<file path="config.mk">
export PLATFORM = asap7
export DESIGN_NAME = tl_client_arbiter
export DESIGN_NICKNAME = d
export VERILOG_FILES = /design/src/rtl/tl_ul_pkg.sv /design/src/rtl/tl_client_arbiter_beat_counter.sv /design/src/rtl/tl_client_arbiter.sv
export SDC_FILE = /design/constraint.sdc
export NUM_CORES = 1
export LEC_CHECK = 0
export BUFFER_PORTS_ARGS = -buffer_cell BUFx2_ASAP7_75t_R
export CAP_MARGIN = 5
export CORE_AREA = 1.2 1.2 12.8 13
export CORNER = BC
export DETAILED_ROUTE_END_ITERATION = 10
export DIE_AREA = 0 0 14 14.2
export GPL_TIMING_DRIVEN = 0
export PLACE_DENSITY = 0.86
export SYNTH_ARGS = -nofsm -noshare
export SYNTH_HDL_FRONTEND = slang
export SYNTH_SLANG_ARGS = --single-unit
</file>
<file path="constraint.sdc">
# times in ps, capacitances in fF
create_clock -name clock -period 760 [get_ports clock]
set_input_delay 152 -clock clock [delete_from_list [all_inputs] [get_ports clock]]
set_output_delay 152 -clock clock [all_outputs]
set_load 1 [all_outputs]
</file>
<file path="src/rtl/tl_ul_pkg.sv">
// Shared TileLink-UL definitions used by the client arbiter: opcodes,
// beat arithmetic and the A/D field bundles.
package tl_ul_pkg;

    localparam logic [2:0] OP_PUT_FULL        = 3'd0;
    localparam logic [2:0] OP_PUT_PARTIAL     = 3'd1;
    localparam logic [2:0] OP_GET             = 3'd4;
    localparam logic [2:0] OP_ACCESS_ACK      = 3'd0;
    localparam logic [2:0] OP_ACCESS_ACK_DATA = 3'd1;

    // Wide enough for 2^(15-2) beats on a 32-bit bus.
    localparam int BEAT_W = 14;

    typedef struct packed {
        logic [2:0]  opcode;
        logic [2:0]  param;
        logic [3:0]  size;
        logic [3:0]  mask;
        logic [31:0] data;
    } tl_a_fields_t;

    typedef struct packed {
        logic [2:0]  opcode;
        logic [1:0]  param;
        logic [3:0]  size;
        logic        denied;
        logic [31:0] data;
    } tl_d_fields_t;

    // A channel: Put messages carry data; D channel: only AccessAckData does.
    function automatic logic [BEAT_W-1:0] beats_from_size(input logic [2:0] opcode,
                                                          input logic [3:0] size,
                                                          input logic d_chan = 1'b0);
        logic multi;
        if (d_chan) multi = (opcode == OP_ACCESS_ACK_DATA);
        else        multi = (opcode == OP_PUT_FULL) || (opcode == OP_PUT_PARTIAL);
        if (multi && (size > 4'd2)) return BEAT_W'(1) << (size - 4'd2);
        return BEAT_W'(1);
    endfunction

endpackage

</file>
<file path="src/rtl/tl_client_arbiter_beat_counter.sv">
// Tracks position inside a multi-beat TileLink message and flags its
// first and last beats.
module tl_beat_counter
    import tl_ul_pkg::*;
#(
    parameter bit D_CHAN = 1'b0
) (
    input  logic       clock,
    input  logic       reset,
    input  logic [2:0] opcode,
    input  logic [3:0] size,
    input  logic       fire,
    output logic       first,
    output logic       last
);

    logic [BEAT_W-1:0] beats_left;
    logic [BEAT_W-1:0] beats;

    always_comb begin
        beats = beats_from_size(opcode, size, D_CHAN);
        first = (beats_left == '0);
        last  = first ? (beats == BEAT_W'(1)) : (beats_left == BEAT_W'(1));
    end

    always_ff @(posedge clock or posedge reset) begin
        if (reset) begin
            beats_left <= '0;
        end else if (fire) begin
            beats_left <= first ? (beats - BEAT_W'(1)) : (beats_left - BEAT_W'(1));
        end
    end

endmodule

</file>
<file path="src/rtl/tl_client_arbiter.sv">
// Two-client TileLink-UL arbiter: round-robin A arbitration with burst lock,
// source tagging by client index, tag-steered D return, per-client credit limit.
module tl_client_arbiter
    import tl_ul_pkg::*;
#(
    parameter int SRC_BITS  = 4,
    parameter int ADDR_BITS = 14,
    parameter int MAX_OUT   = 4
) (
    input  logic                      clock,
    input  logic                      reset,
    input  logic [1:0]                ua_valid,
    output logic [1:0]                ua_ready,
    input  logic [1:0][2:0]           ua_opcode,
    input  logic [1:0][2:0]           ua_param,
    input  logic [1:0][3:0]           ua_size,
    input  logic [1:0][SRC_BITS-2:0]  ua_source,
    input  logic [1:0][ADDR_BITS-1:0] ua_address,
    input  logic [1:0][3:0]           ua_mask,
    input  logic [1:0][31:0]          ua_data,
    output logic                      da_valid,
    input  logic                      da_ready,
    output logic [2:0]                da_opcode,
    output logic [2:0]                da_param,
    output logic [3:0]                da_size,
    output logic [SRC_BITS-1:0]       da_source,
    output logic [ADDR_BITS-1:0]      da_address,
    output logic [3:0]                da_mask,
    output logic [31:0]               da_data,
    input  logic                      dd_valid,
    output logic                      dd_ready,
    input  logic [2:0]                dd_opcode,
    input  logic [1:0]                dd_param,
    input  logic [3:0]                dd_size,
    input  logic [SRC_BITS-1:0]       dd_source,
    input  logic                      dd_denied,
    input  logic [31:0]               dd_data,
    output logic [1:0]                ud_valid,
    input  logic [1:0]                ud_ready,
    output logic [1:0][2:0]           ud_opcode,
    output logic [1:0][1:0]           ud_param,
    output logic [1:0][3:0]           ud_size,
    output logic [1:0][SRC_BITS-2:0]  ud_source,
    output logic [1:0]                ud_denied,
    output logic [1:0][31:0]          ud_data,
    output logic                      busy,
    output logic [0:0]                arb_state
);

    // Handshake: a beat transfers on a cycle where valid and ready are both high;
    // valid never waits on ready, and a presented beat is held until it transfers.

    localparam logic [0:0] ST_IDLE  = 1'b0;
    localparam logic [0:0] ST_BURST = 1'b1;
    localparam logic [2:0] MAX_CNT  = 3'(MAX_OUT);

    logic [0:0]      state;
    logic            last;
    logic            lock_id;
    logic            hold_q;
    logic            hold_id;
    logic [1:0][2:0] out_cnt;
    logic [1:0]      elig;
    logic            gnt_any;
    logic            gnt_id;
    logic            a_fire, a_first, a_last;
    logic            d_fire, d_last, d_first_unused;
    logic            d_id;
    logic [1:0]      inc, dec;
    tl_a_fields_t    a_sel;
    tl_d_fields_t    d_in;

    always_comb begin
        for (int i = 0; i < 2; i++) elig[i] = ua_valid[i] & (out_cnt[i] < MAX_CNT);
        gnt_id  = 1'b0;
        gnt_any = 1'b0;
        if (state == ST_BURST) begin
            gnt_id  = lock_id;
            gnt_any = ua_valid[lock_id];
        end else if (hold_q) begin
            // A stalled offer keeps its grant so da_* stays stable under backpressure.
            gnt_id  = hold_id;
            gnt_any = ua_valid[hold_id];
        end else if (&elig) begin
            gnt_id  = ~last;
            gnt_any = 1'b1;
        end else begin
            gnt_id  = elig[1];
            gnt_any = |elig;
        end
        if (reset) gnt_any = 1'b0;
    end

    always_comb begin
        a_sel = '{opcode: ua_opcode[gnt_id], param: ua_param[gnt_id], size: ua_size[gnt_id],
                  mask: ua_mask[gnt_id], data: ua_data[gnt_id]};
        da_valid   = gnt_any;
        da_opcode  = a_sel.opcode;
        da_param   = a_sel.param;
        da_size    = a_sel.size;
        da_mask    = a_sel.mask;
        da_data    = a_sel.data;
        da_address = ua_address[gnt_id];
        da_source  = {gnt_id, ua_source[gnt_id]};
        ua_ready[0] = da_ready & gnt_any & ~gnt_id;
        ua_ready[1] = da_ready & gnt_any & gnt_id;
        a_fire      = da_valid & da_ready;
    end

    tl_beat_counter #(.D_CHAN(1'b0)) u_a_beats (
        .clock  (clock),
        .reset  (reset),
        .opcode (da_opcode),
        .size   (da_size),
        .fire   (a_fire),
        .first  (a_first),
        .last   (a_last)
    );

    always_ff @(posedge clock or posedge reset) begin
        if (reset) begin
            state   <= ST_IDLE;
            last    <= 1'b1;
            lock_id <= 1'b0;
            hold_q  <= 1'b0;
            hold_id <= 1'b0;
        end else if (a_fire) begin
            hold_q <= 1'b0;
            if (a_first) begin
                last    <= gnt_id;
                lock_id <= gnt_id;
            end
            state <= a_last ? ST_IDLE : ST_BURST;
        end else if (state == ST_IDLE) begin
            hold_q  <= da_valid;
            hold_id <= gnt_id;
        end
    end

    // D return path: the top source bit names the client.
    always_comb begin
        d_id     = dd_source[SRC_BITS-1];
        d_in     = '{opcode: dd_opcode, param: dd_param, size: dd_size,
                     denied: dd_denied, data: dd_data};
        dd_ready = ud_ready[d_id] & ~reset;
        d_fire   = dd_valid & dd_ready;
        for (int i = 0; i < 2; i++) begin
            ud_valid[i]  = dd_valid & (d_id == i[0]) & ~reset;
            ud_opcode[i] = d_in.opcode;
            ud_param[i]  = d_in.param;
            ud_size[i]   = d_in.size;
            ud_denied[i] = d_in.denied;
            ud_data[i]   = d_in.data;
            ud_source[i] = dd_source[SRC_BITS-2:0];
        end
    end

    tl_beat_counter #(.D_CHAN(1'b1)) u_d_beats (
        .clock  (clock),
        .reset  (reset),
        .opcode (dd_opcode),
        .size   (dd_size),
        .fire   (d_fire),
        .first  (d_first_unused),
        .last   (d_last)
    );

    always_comb begin
        inc[0] = a_fire & a_first & ~gnt_id;
        inc[1] = a_fire & a_first & gnt_id;
        dec[0] = d_fire & d_last & ~d_id;
        dec[1] = d_fire & d_last & d_id;
    end

    always_ff @(posedge clock or posedge reset) begin
        if (reset) begin
            out_cnt <= '0;
        end else begin
            for (int i = 0; i < 2; i++) begin
                if (inc[i] && !dec[i])      out_cnt[i] <= out_cnt[i] + 3'd1;
                else if (dec[i] && !inc[i]) out_cnt[i] <= out_cnt[i] - 3'd1;
            end
        end
    end

    assign busy      = (state != ST_IDLE) | (|out_cnt);
    assign arb_state = state;

endmodule

</file>
# Word-level counts from Yosys, hierarchy flattened
# Index checks and enable logic that the tools add are counted.
# Widths: inputs -> output; s select.
totals:
  regBits: 39
  out_inout_bits: 162
  elab_cells: 125
classes:
  shifts: 2
  n_mux: 44
  n_reduce_logical: 21
  n_bitwise: 24
  magnitude_cmp: 8
  add_sub_neg: 10
  n_eq_ne: 7
ops:
  columns: ["operator", "n"]
  rows:
  - ["$mux 14", 8]
  - ["$mux 32", 2]
  - ["$eq 14x1->1 const B", 4]
  - ["$sub 14x1->14 const B", 4]
  - ["$mux 3", 10]
  - ["$logic_not 14->1", 2]
  - ["$shl 1x4->14 const A", 2]
  - ["$mux 1", 20]
  - ["$and 1x1->1", 17]
  - ["$mux 4", 4]
  - ["$gt 4x2->1 const B", 2]
  - ["$lt 1x2->1 const B", 4]
  - ["$sub 4x2->4 const B", 2]
  - ["$add 3x1->3 const B", 2]
  - ["$eq 3x1->1 const B", 2]
  - ["$logic_and 1x1->1", 6]
  - ["$lt 3x3->1 const B", 2]
  - ["$not 1->1", 6]
  - ["$reduce_and 2->1", 3]
  - ["$reduce_or 6->1", 1]
  - ["$sub 3x1->3 const B", 2]
  - ["$logic_not 1->1", 4]
  - ["$reduce_bool 2->1", 2]
  - ["$logic_not 3->1", 1]
  - ["4 further kinds", 4]

# Logic depth before layout (Yosys ltp)
# Gate-level depths: netlist (run 1).
logic_depth:
  depth_word: 16
  depth_mapped: 13

# Modules after synthesis
# A second synthesis (run 1) with hierarchy kept.
hier_totals:
  cells_unflattened: 541
  hier_area_um2: 60.201
by_module_without_submodules:
  columns: ["module", "seq_area_each_um2", "cells_each", "n_inst", "area_each_um2"]
  rows:
  - ["tl_client_arbiter", 4.170, 327, 1, 31.653]
  - ["tl_beat_counter (u_d_beats)", 5.307, 107, 1, 14.405]
  - ["tl_beat_counter (u_a_beats)", 5.307, 107, 1, 14.143]

# Least setup slack after synthesis (run 1)
# Ideal clock, no wire load.
synth_path:
  path_kind: "input port to output port"
  from: "input reset"
  to: "output ua_ready[0]"
  setup_slack_ps: 270.7
  cell_stages: 4
  path_buffers: 1
  arrival_ps: 337.3
  path_cell_list: "INVx1 OA211x2 BUFx2 AND3x1"
synth_between:
  elab_chain_len: 3
synth_lines:
  columns: ["item", "line_no", "source"]
  rows:
  - ["from (decl)", "tl_client_arbiter.sv:11", "input logic reset,"]
  - ["$mux 1", "tl_client_arbiter.sv:91", "if (reset) gnt_any = 1'b0;"]
  - ["$and 1x1->1 (2 in series)", "tl_client_arbiter.sv:105", "ua_ready[0] = da_ready & gnt_any & ~gnt_id;"]
  - ["to (decl)", "tl_client_arbiter.sv:13", "output logic [1:0] ua_ready,"]
# Every way passes these cells.

# Final worst setup path (run 1)
layout_path:
  from: "input ua_valid[1]"
  to: "output da_address[12]"
layout_between:
  elab_chain_len: 7
layout_lines:
  columns: ["item", "line_no", "source"]
  rows:
  - ["from (decl)", "tl_client_arbiter.sv:12", "input logic [1:0] ua_valid,"]
  - ["$and 1x1->1 (*)", "tl_client_arbiter.sv:74", "for (int i = 0; i < 2; i++) elig[i] = ua_valid[i] & (out_cnt[i] < MAX_CNT);"]
  - ["$reduce_and 2->1", "tl_client_arbiter.sv:84", "end else if (&elig) begin"]
  - ["$mux 1 (*)", "tl_client_arbiter.sv:84", null]
  - ["$mux 1 (*)", "tl_client_arbiter.sv:80", "end else if (hold_q) begin"]
  - ["$mux 1 (*)", "tl_client_arbiter.sv:77", "if (state == ST_BURST) begin"]
  - ["net gnt_id", "tl_client_arbiter.sv:65", "logic gnt_id;"]
  - ["$mux 14 (not written as such) (*) (2 in series)", "tl_client_arbiter.sv:103", "da_address = ua_address[gnt_id];"]
  - ["to (decl)", "tl_client_arbiter.sv:27", "output logic [ADDR_BITS-1:0] da_address,"]
# The timed path passes the listed nets; every way through them passes the cells marked *. The select of a mux whose other input is x is not followed.

==> results.json, run 1 <==
{
  "status": "completed",
  "crit_top_cell": "BUFx2",
  "fillers": 809,
  "maxSlewViolCount": 0,
  "diodes": 0,
  "crit_chain": "BUFx2, AND4x1, OAI21x1, AND2x2, INVx2, BUFx3, BUFx2, AO21x1, BUFx2",
  "critPathLaunchType": "primary input",
  "seq_area_sq_um": 14.8,
  "yosysUniqueCellTypes": 37,
  "crit_start": "ua_valid[1]",
  "initial_core_util_pct": 45.6,
  "cts_buffers": 5,
  "post-route-period-util_pct": 63.7,
  "fin_skew_ps": 2.71,
  "instances_no_fill": 992,
  "final-hold-violation-count": 0,
  "synth_area_leaders": "DFFASRHQNx1, AND3x1, AO21x1",
  "utilization_pct": 66.1,
  "yosysWarnings": 1,
  "grt_max_degree": 23,
  "worst_path_largest_cell_delay_ps": 27,
  "cp_slowest_cell": "BUFx2",
  "wl_per_cell_microns": 2.07,
  "post_cts_resize_count": 0,
  "ir_drop_v": 0.00118,
  "antenna_left": 0,
  "grt_pass1_wl_microns": 3000,
  "hpwlAfterDp_microns": 1790,
  "port-buffer-count": 301,
  "dieArea_sq_um": 199,
  "clk_latency_ps": 42,
  "htree_levels": 2,
  "synth-seq-cells": 39,
  "cap_violations": 0,
  "io_pins": 342,
  "crit_path_end": "da_address[12]",
  "multiInputGateArea_sq_um": 35.5,
  "cts_root_buf": "BUFx4",
  "clk_pin_slew_worst_paths_ps": 16,
  "finalSetupTns_ps": 0,
  "postCtsHoldBufs": 0,
  "r2r-end": "out_cnt[2]",
  "r2r_start": "out_cnt[2]",
  "syn_area_per_cell_sq_um": 0.110,
  "syn_to_final_growth_pct": 44.9,
  "final_layout_size_suffix_gt1_share_pct": 55.3,
  "num_vias": 6681,
  "fin_nets": 1087,
  "grt_usage_pct": 11.7,
  "worstMarginPinSlew_ps": 65.7,
  "slew_headroom_pct": 79.5,
  "worst_hold_path_type": "register to register",
  "leakage_nw": 55.3,
  "wirelength_microns": 2060,
  "cp-end-kind": "output port",
  "worst_slack_ps": 276,
  "core_area_sq_um": 134,
  "die_w_microns": 14,
  "route.detailed.drc": 0,
  "fp.dieH_microns": 14.2,
  "synth_cells": 557,
  "drtIter0Drc": 209,
  "grt-ovfl-total": 0,
  "post-synth-top-area-cell": "DFFASRHQNx1",
  "gp_congestion": 0.641,
  "cts.sinks": 39,
  "rows": 43,
  "critical_path_class": "primary input to output port",
  "arrival_ps": 332,
  "ff2ff_path_depth": 12,
  "via_per_inst": 6.73,
  "cts_tree": "built",
  "worstPathRequired_ps": 608,
  "finalCriticalPeriod_ps": 484,
  "cp_max_fo": 10,
  "max_freq_ghz": 2.07,
  "grt_pass1_vias": 5961,
  "ys_seq_area_share_pct": 24.2,
  "clk_path_buf_depth": 2,
  "syn_area_sq_um": 61.2,
  "place_ws_ps": 278,
  "timing.hold.ws_ps": 39.7,
  "post-place-cells": 984,
  "p_per_area_nw_per_um2": 2800,
  "firstDrtPassIters": 4,
  "r2r_slack_ps": 447,
  "rsz0062_at_grt": "false",
  "setup_violations": 0,
  "cts_post_setup_buffers_inserted": 0,
  "yosysTopAreaCellShare_pct": 24.2
}
-- placed cells by master (no fill, tap or decap), types with 3 or more instances in the layout --
master	netlist	routed
AND2x2	22	22
NOR2x1	14	14
BUFx2	118	420
OA211x2	12	12
AND5x1	7	7
BUFx6f	6	6
AND3x1	101	101
OR2x2	3	3
BUFx4	0	5
AOI21x1	14	14
OR4x1	7	7
AO21x1	99	99
OA21x2	14	14
AND4x1	17	17
NAND2x1	14	14
XOR2x2	3	3
AO32x1	5	5
OR3x1	6	6
DFFASRHQNx1	39	39
TIEHIx1	1	39
BUFx3	4	4
INVx1	22	22
OAI21x1	8	8
-- metrics by stage --
stage / instance area [sq um] / power (W)
after floorplan: 62.9 / 0.000153
after global placement: 87.3 / 0.000195
after detailed placement: 87.8 / 0.000196
after CTS: 88.7 / 0.000249
after global routing: 88.7 / 0.000257
final: 88.7 / 0.000248
-- worst max-delay path, delay by kind of cell --
family | cells | cell delay, ps
AO/OA/AOI/OAI | 2 | 32
buffers and inverters | 5 | 93
AND/OR/NAND/NOR | 2 | 49
-- layer usage --
metal / global-route usage (%) / vias to the layer above / wire length, microns
M1: - / 2545 / -
M2: 22.7 / 3246 / 593
M3: 23.6 / 689 / 927
M4: 5.47 / 201 / 340
M5: 5.93 / 0 / 196
M6: 0 / 0 / 0
M7: 0 / - / 0
-- layout make-up --
type / instances / share of cell area (%)
timing repair buffer: 303 / 25.3
clock buffer: 8 / 1.05
tie: 39 / 1.92
multi-input combinational: 366 / 40.0
buffer: 128 / 11.1
sequential: 39 / 16.7
inverter: 23 / 1.15
tap: 86 / 2.83
-- where the power goes --
group,internal (W),switching [W],total (W)
Combinational,0.0000616,0.0000412,0.000103
Sequential,0.0000796,0.0000123,0.0000919
Clock,0.0000292,0.0000245,0.0000537
-- logic make-up after synthesis --
group	Yosys count	synth area share [%]
adders and majority gates	2	0.667
xor gates and xnor gates	8	2.17
DFF	39	24.2
buffers and inverters	151	17.7
AOI/OAI and AO/OA	163	26.6
other	1	0.0715
and+or+nand+nor	193	28.7
-- state kept, by name (all words and copies together), names as in the netlist --
signal	count
out_cnt	6
u_d_beats.beats_left	14
lock_id	1
last	1
u_a_beats.beats_left	14
arb_state	1
hold_q	1
hold_id	1
-- Yosys cell counts (all sizes together) --
master     number
NAND2          14
AND2           22
OAI22           2
DFFASRHQN      39
AO32            5
OR3             6
OR4             7
INV            23
BUF           128
OA21           14
AND5            7
NOR2           14
TIEHI           1
AO31            1
AOI211          1
FA              2
AOI22           2
XNOR2           4
OAI21           8
XOR2            4
OR2             3
AOI21          14
AO22            1
AO33            1
NOR3            1
OA211          12
AO221           1
AO21          101
AND4           18
AND3          101
-- how the worst min path moves through the flow --
stage | from | to | slack (ps) | cells past startpoint
after detailed placement | u_a_beats.beats_left[13] | u_a_beats.beats_left[13] | 39 | 1
after floorplan | u_a_beats.beats_left[13] | u_a_beats.beats_left[13] | 38 | 1
after global placement | u_a_beats.beats_left[13] | u_a_beats.beats_left[13] | 39 | 1
after global routing | u_a_beats.beats_left[13] | u_a_beats.beats_left[13] | 41 | 1
after CTS | u_a_beats.beats_left[13] | u_a_beats.beats_left[13] | 40 | 1
final | u_a_beats.beats_left[13] | u_a_beats.beats_left[13] | 40 | 1
Power figures use the tool's default switching activity.
==> inputs of run 2 (changes only) <==
Settings changed: CORE_AREA 1.2 1.2 12.8 13 to 1.2 1.2 13.1 13.3, DIE_AREA 0 0 14 14.2 to 0 0 14.3 14.5, PLACE_DENSITY 0.86 to 0.83.
Clock period 760 ps to 472 ps, I/O delays scaled along.
==> results.json, run 2 (same netlist as run 1, synthesis figures left out) <==
{
  "status": "completed",
  "clk_latency_ps": 42,
  "maxSlewViolCount": 0,
  "arrival_ps": 275,
  "fillers": 847,
  "final-hold-violation-count": 0,
  "fin_skew_ps": 2.75,
  "ir_drop_v": 0.00176,
  "core_area_sq_um": 140,
  "path_buf_inv": 5,
  "post-route-period-util_pct": 78.2,
  "fp.dieH_microns": 14.5,
  "hold_path_depth": 1,
  "dieArea_sq_um": 207,
  "hold_end": "u_a_beats.beats_left[13]",
  "ff2ff_path_depth": 12,
  "slew_headroom_pct": 81.4,
  "cp_max_fo": 10,
  "max_freq_ghz": 2.71,
  "wirelength_microns": 2080,
  "r2r-end": "out_cnt[2]",
  "utilization_pct": 63.1,
  "r2r_start": "out_cnt[2]",
  "cts_post_setup_buffers_inserted": 0,
  "grt-ovfl-total": 0,
  "fin_nets": 1087,
  "cts.sinks": 39,
  "cp-end-kind": "output port",
  "cts_tree": "built",
  "num_vias": 6695,
  "wl_per_cell_microns": 2.09,
  "grt_usage_pct": 11.5,
  "hpwlAfterDp_microns": 1770,
  "critPathLaunchType": "register",
  "grt_max_degree": 47,
  "multiInputGateArea_sq_um": 35.5,
  "clk_pin_slew_worst_paths_ps": 19,
  "cts_buffers": 5,
  "rsz0062_at_grt": "false",
  "crit_chain": "BUFx6f, AND4x1, OAI21x1, AND2x2, INVx2, BUFx3, BUFx2, AO21x1, BUFx2",
  "post_cts_resize_count": 0,
  "grt_pass1_vias": 5971,
  "routed-wl-m4_microns": 297,
  "cp_top_family": "buffers and inverters",
  "crit_top_cell": "BUFx2",
  "die_w_microns": 14.3,
  "syn_to_final_growth_pct": 44.8,
  "drtIter0Drc": 236,
  "diodes": 0,
  "finalSetupTns_ps": 0,
  "cap_violations": 0,
  "via_per_inst": 6.74,
  "seq_area_sq_um": 14.8,
  "final_layout_size_suffix_gt1_share_pct": 55.3,
  "finalCriticalPeriod_ps": 369,
  "routed-wl-m3_microns": 927,
  "cp_slowest_cell": "DFFASRHQNx1",
  "critical_path_class": "register to output port",
  "port-buffer-count": 301,
  "final_common_cell": "BUFx2",
  "initial_core_util_pct": 43.6,
  "total_power_w": 0.000387,
  "top_regs": "u_a_beats.beats_left: 14 flops, u_d_beats.beats_left: 14 flops, out_cnt: 6 flops",
  "p_per_area_nw_per_um2": 4360,
  "htree_levels": 2,
  "wl_m2_microns": 626,
  "firstDrtPassIters": 4,
  "io_pins": 342,
  "route.detailed.drc": 0,
  "worst_path_largest_cell_delay_ps": 47,
  "postCtsHoldBufs": 0,
  "antenna_left": 0,
  "setup_violations": 0,
  "leakage_nw": 55.1,
  "timing.hold.ws_ps": 39.5,
  "final_cell_mix": "BUFx2, AND3x1, AO21x1, DFFASRHQNx1, TIEHIx1",
  "rows": 44,
  "grt_pass1_wl_microns": 3090,
  "worstPathRequired_ps": 378,
  "clk_path_buf_depth": 2,
  "hp-start": "u_a_beats.beats_left[13]",
  "cts_root_buf": "BUFx4",
  "r2r_slack_ps": 155,
  "worst_hold_path_type": "register to register",
  "worstMarginPinSlew_ps": 59.6,
  "gp_congestion": 0.587
}
-- run 2: cell count changes in the layout (fill, tap and decap cells not counted) --
cell,delta
BUFx10,-1
BUFx8,-2
INVx3,+2
BUFx12f,+1
-- run 2: layer usage --
metal / share of wire [%] / GRT usage, %
M5: 11 / 7.02
M6: 0 / 0
M7: 0 / 0
M3: 45 / 22.1
M2: 30 / 22.7
M4: 14 / 4.75
-- run 2: final cells by class --
class,instances,area share (%)
Buffer,128,11.1
Clock buffer,6,0.658
Clock inverter,2,0.165
Inverter,23,1.15
Multi-Input combinational cell,366,40.1
Sequential cell,39,16.7
Tap cell,88,2.90
Tie cell,39,1.92
Timing Repair Buffer,303,25.3
-- run 2: how the worst max path moves through the flow --
stage / startpoint / end / slack, ps / depth (start not counted)
2_1_floorplan: reset / out_cnt[2] / 42 / 11
3_3_place_gp: reset / out_cnt[2] / -16 / 13
3_5_place_dp: reset / out_cnt[2] / -22 / 13
4_1_cts: reset / out_cnt[2] / 22 / 13
5_1_grt: arb_state / da_data[17] / 93 / 9
6_report: arb_state / da_data[17] / 103 / 9
-- run 2: per-stage QoR --
| step | setup slack (ps) | std cells | area [sq um] |
|---|---|---|---|
| floorplan | 42.0 | 595 | 62.9 |
| global placement | -16.2 | 984 | 87.4 |
| detailed placement | -22.2 | 984 | 87.4 |
| CTS | 21.9 | 992 | 88.1 |
| global route | 92.8 | 994 | 88.6 |
| finish | 103 | 994 | 88.6 |
-- run 2: power breakdown --
part / leakage (nW) / internal [W] / switching (W)
clock network: 0.522 / 0.0000304 / 0.0000428
registers: 4.83 / 0.000128 / 0.0000198
logic: 49.8 / 0.0000993 / 0.0000663
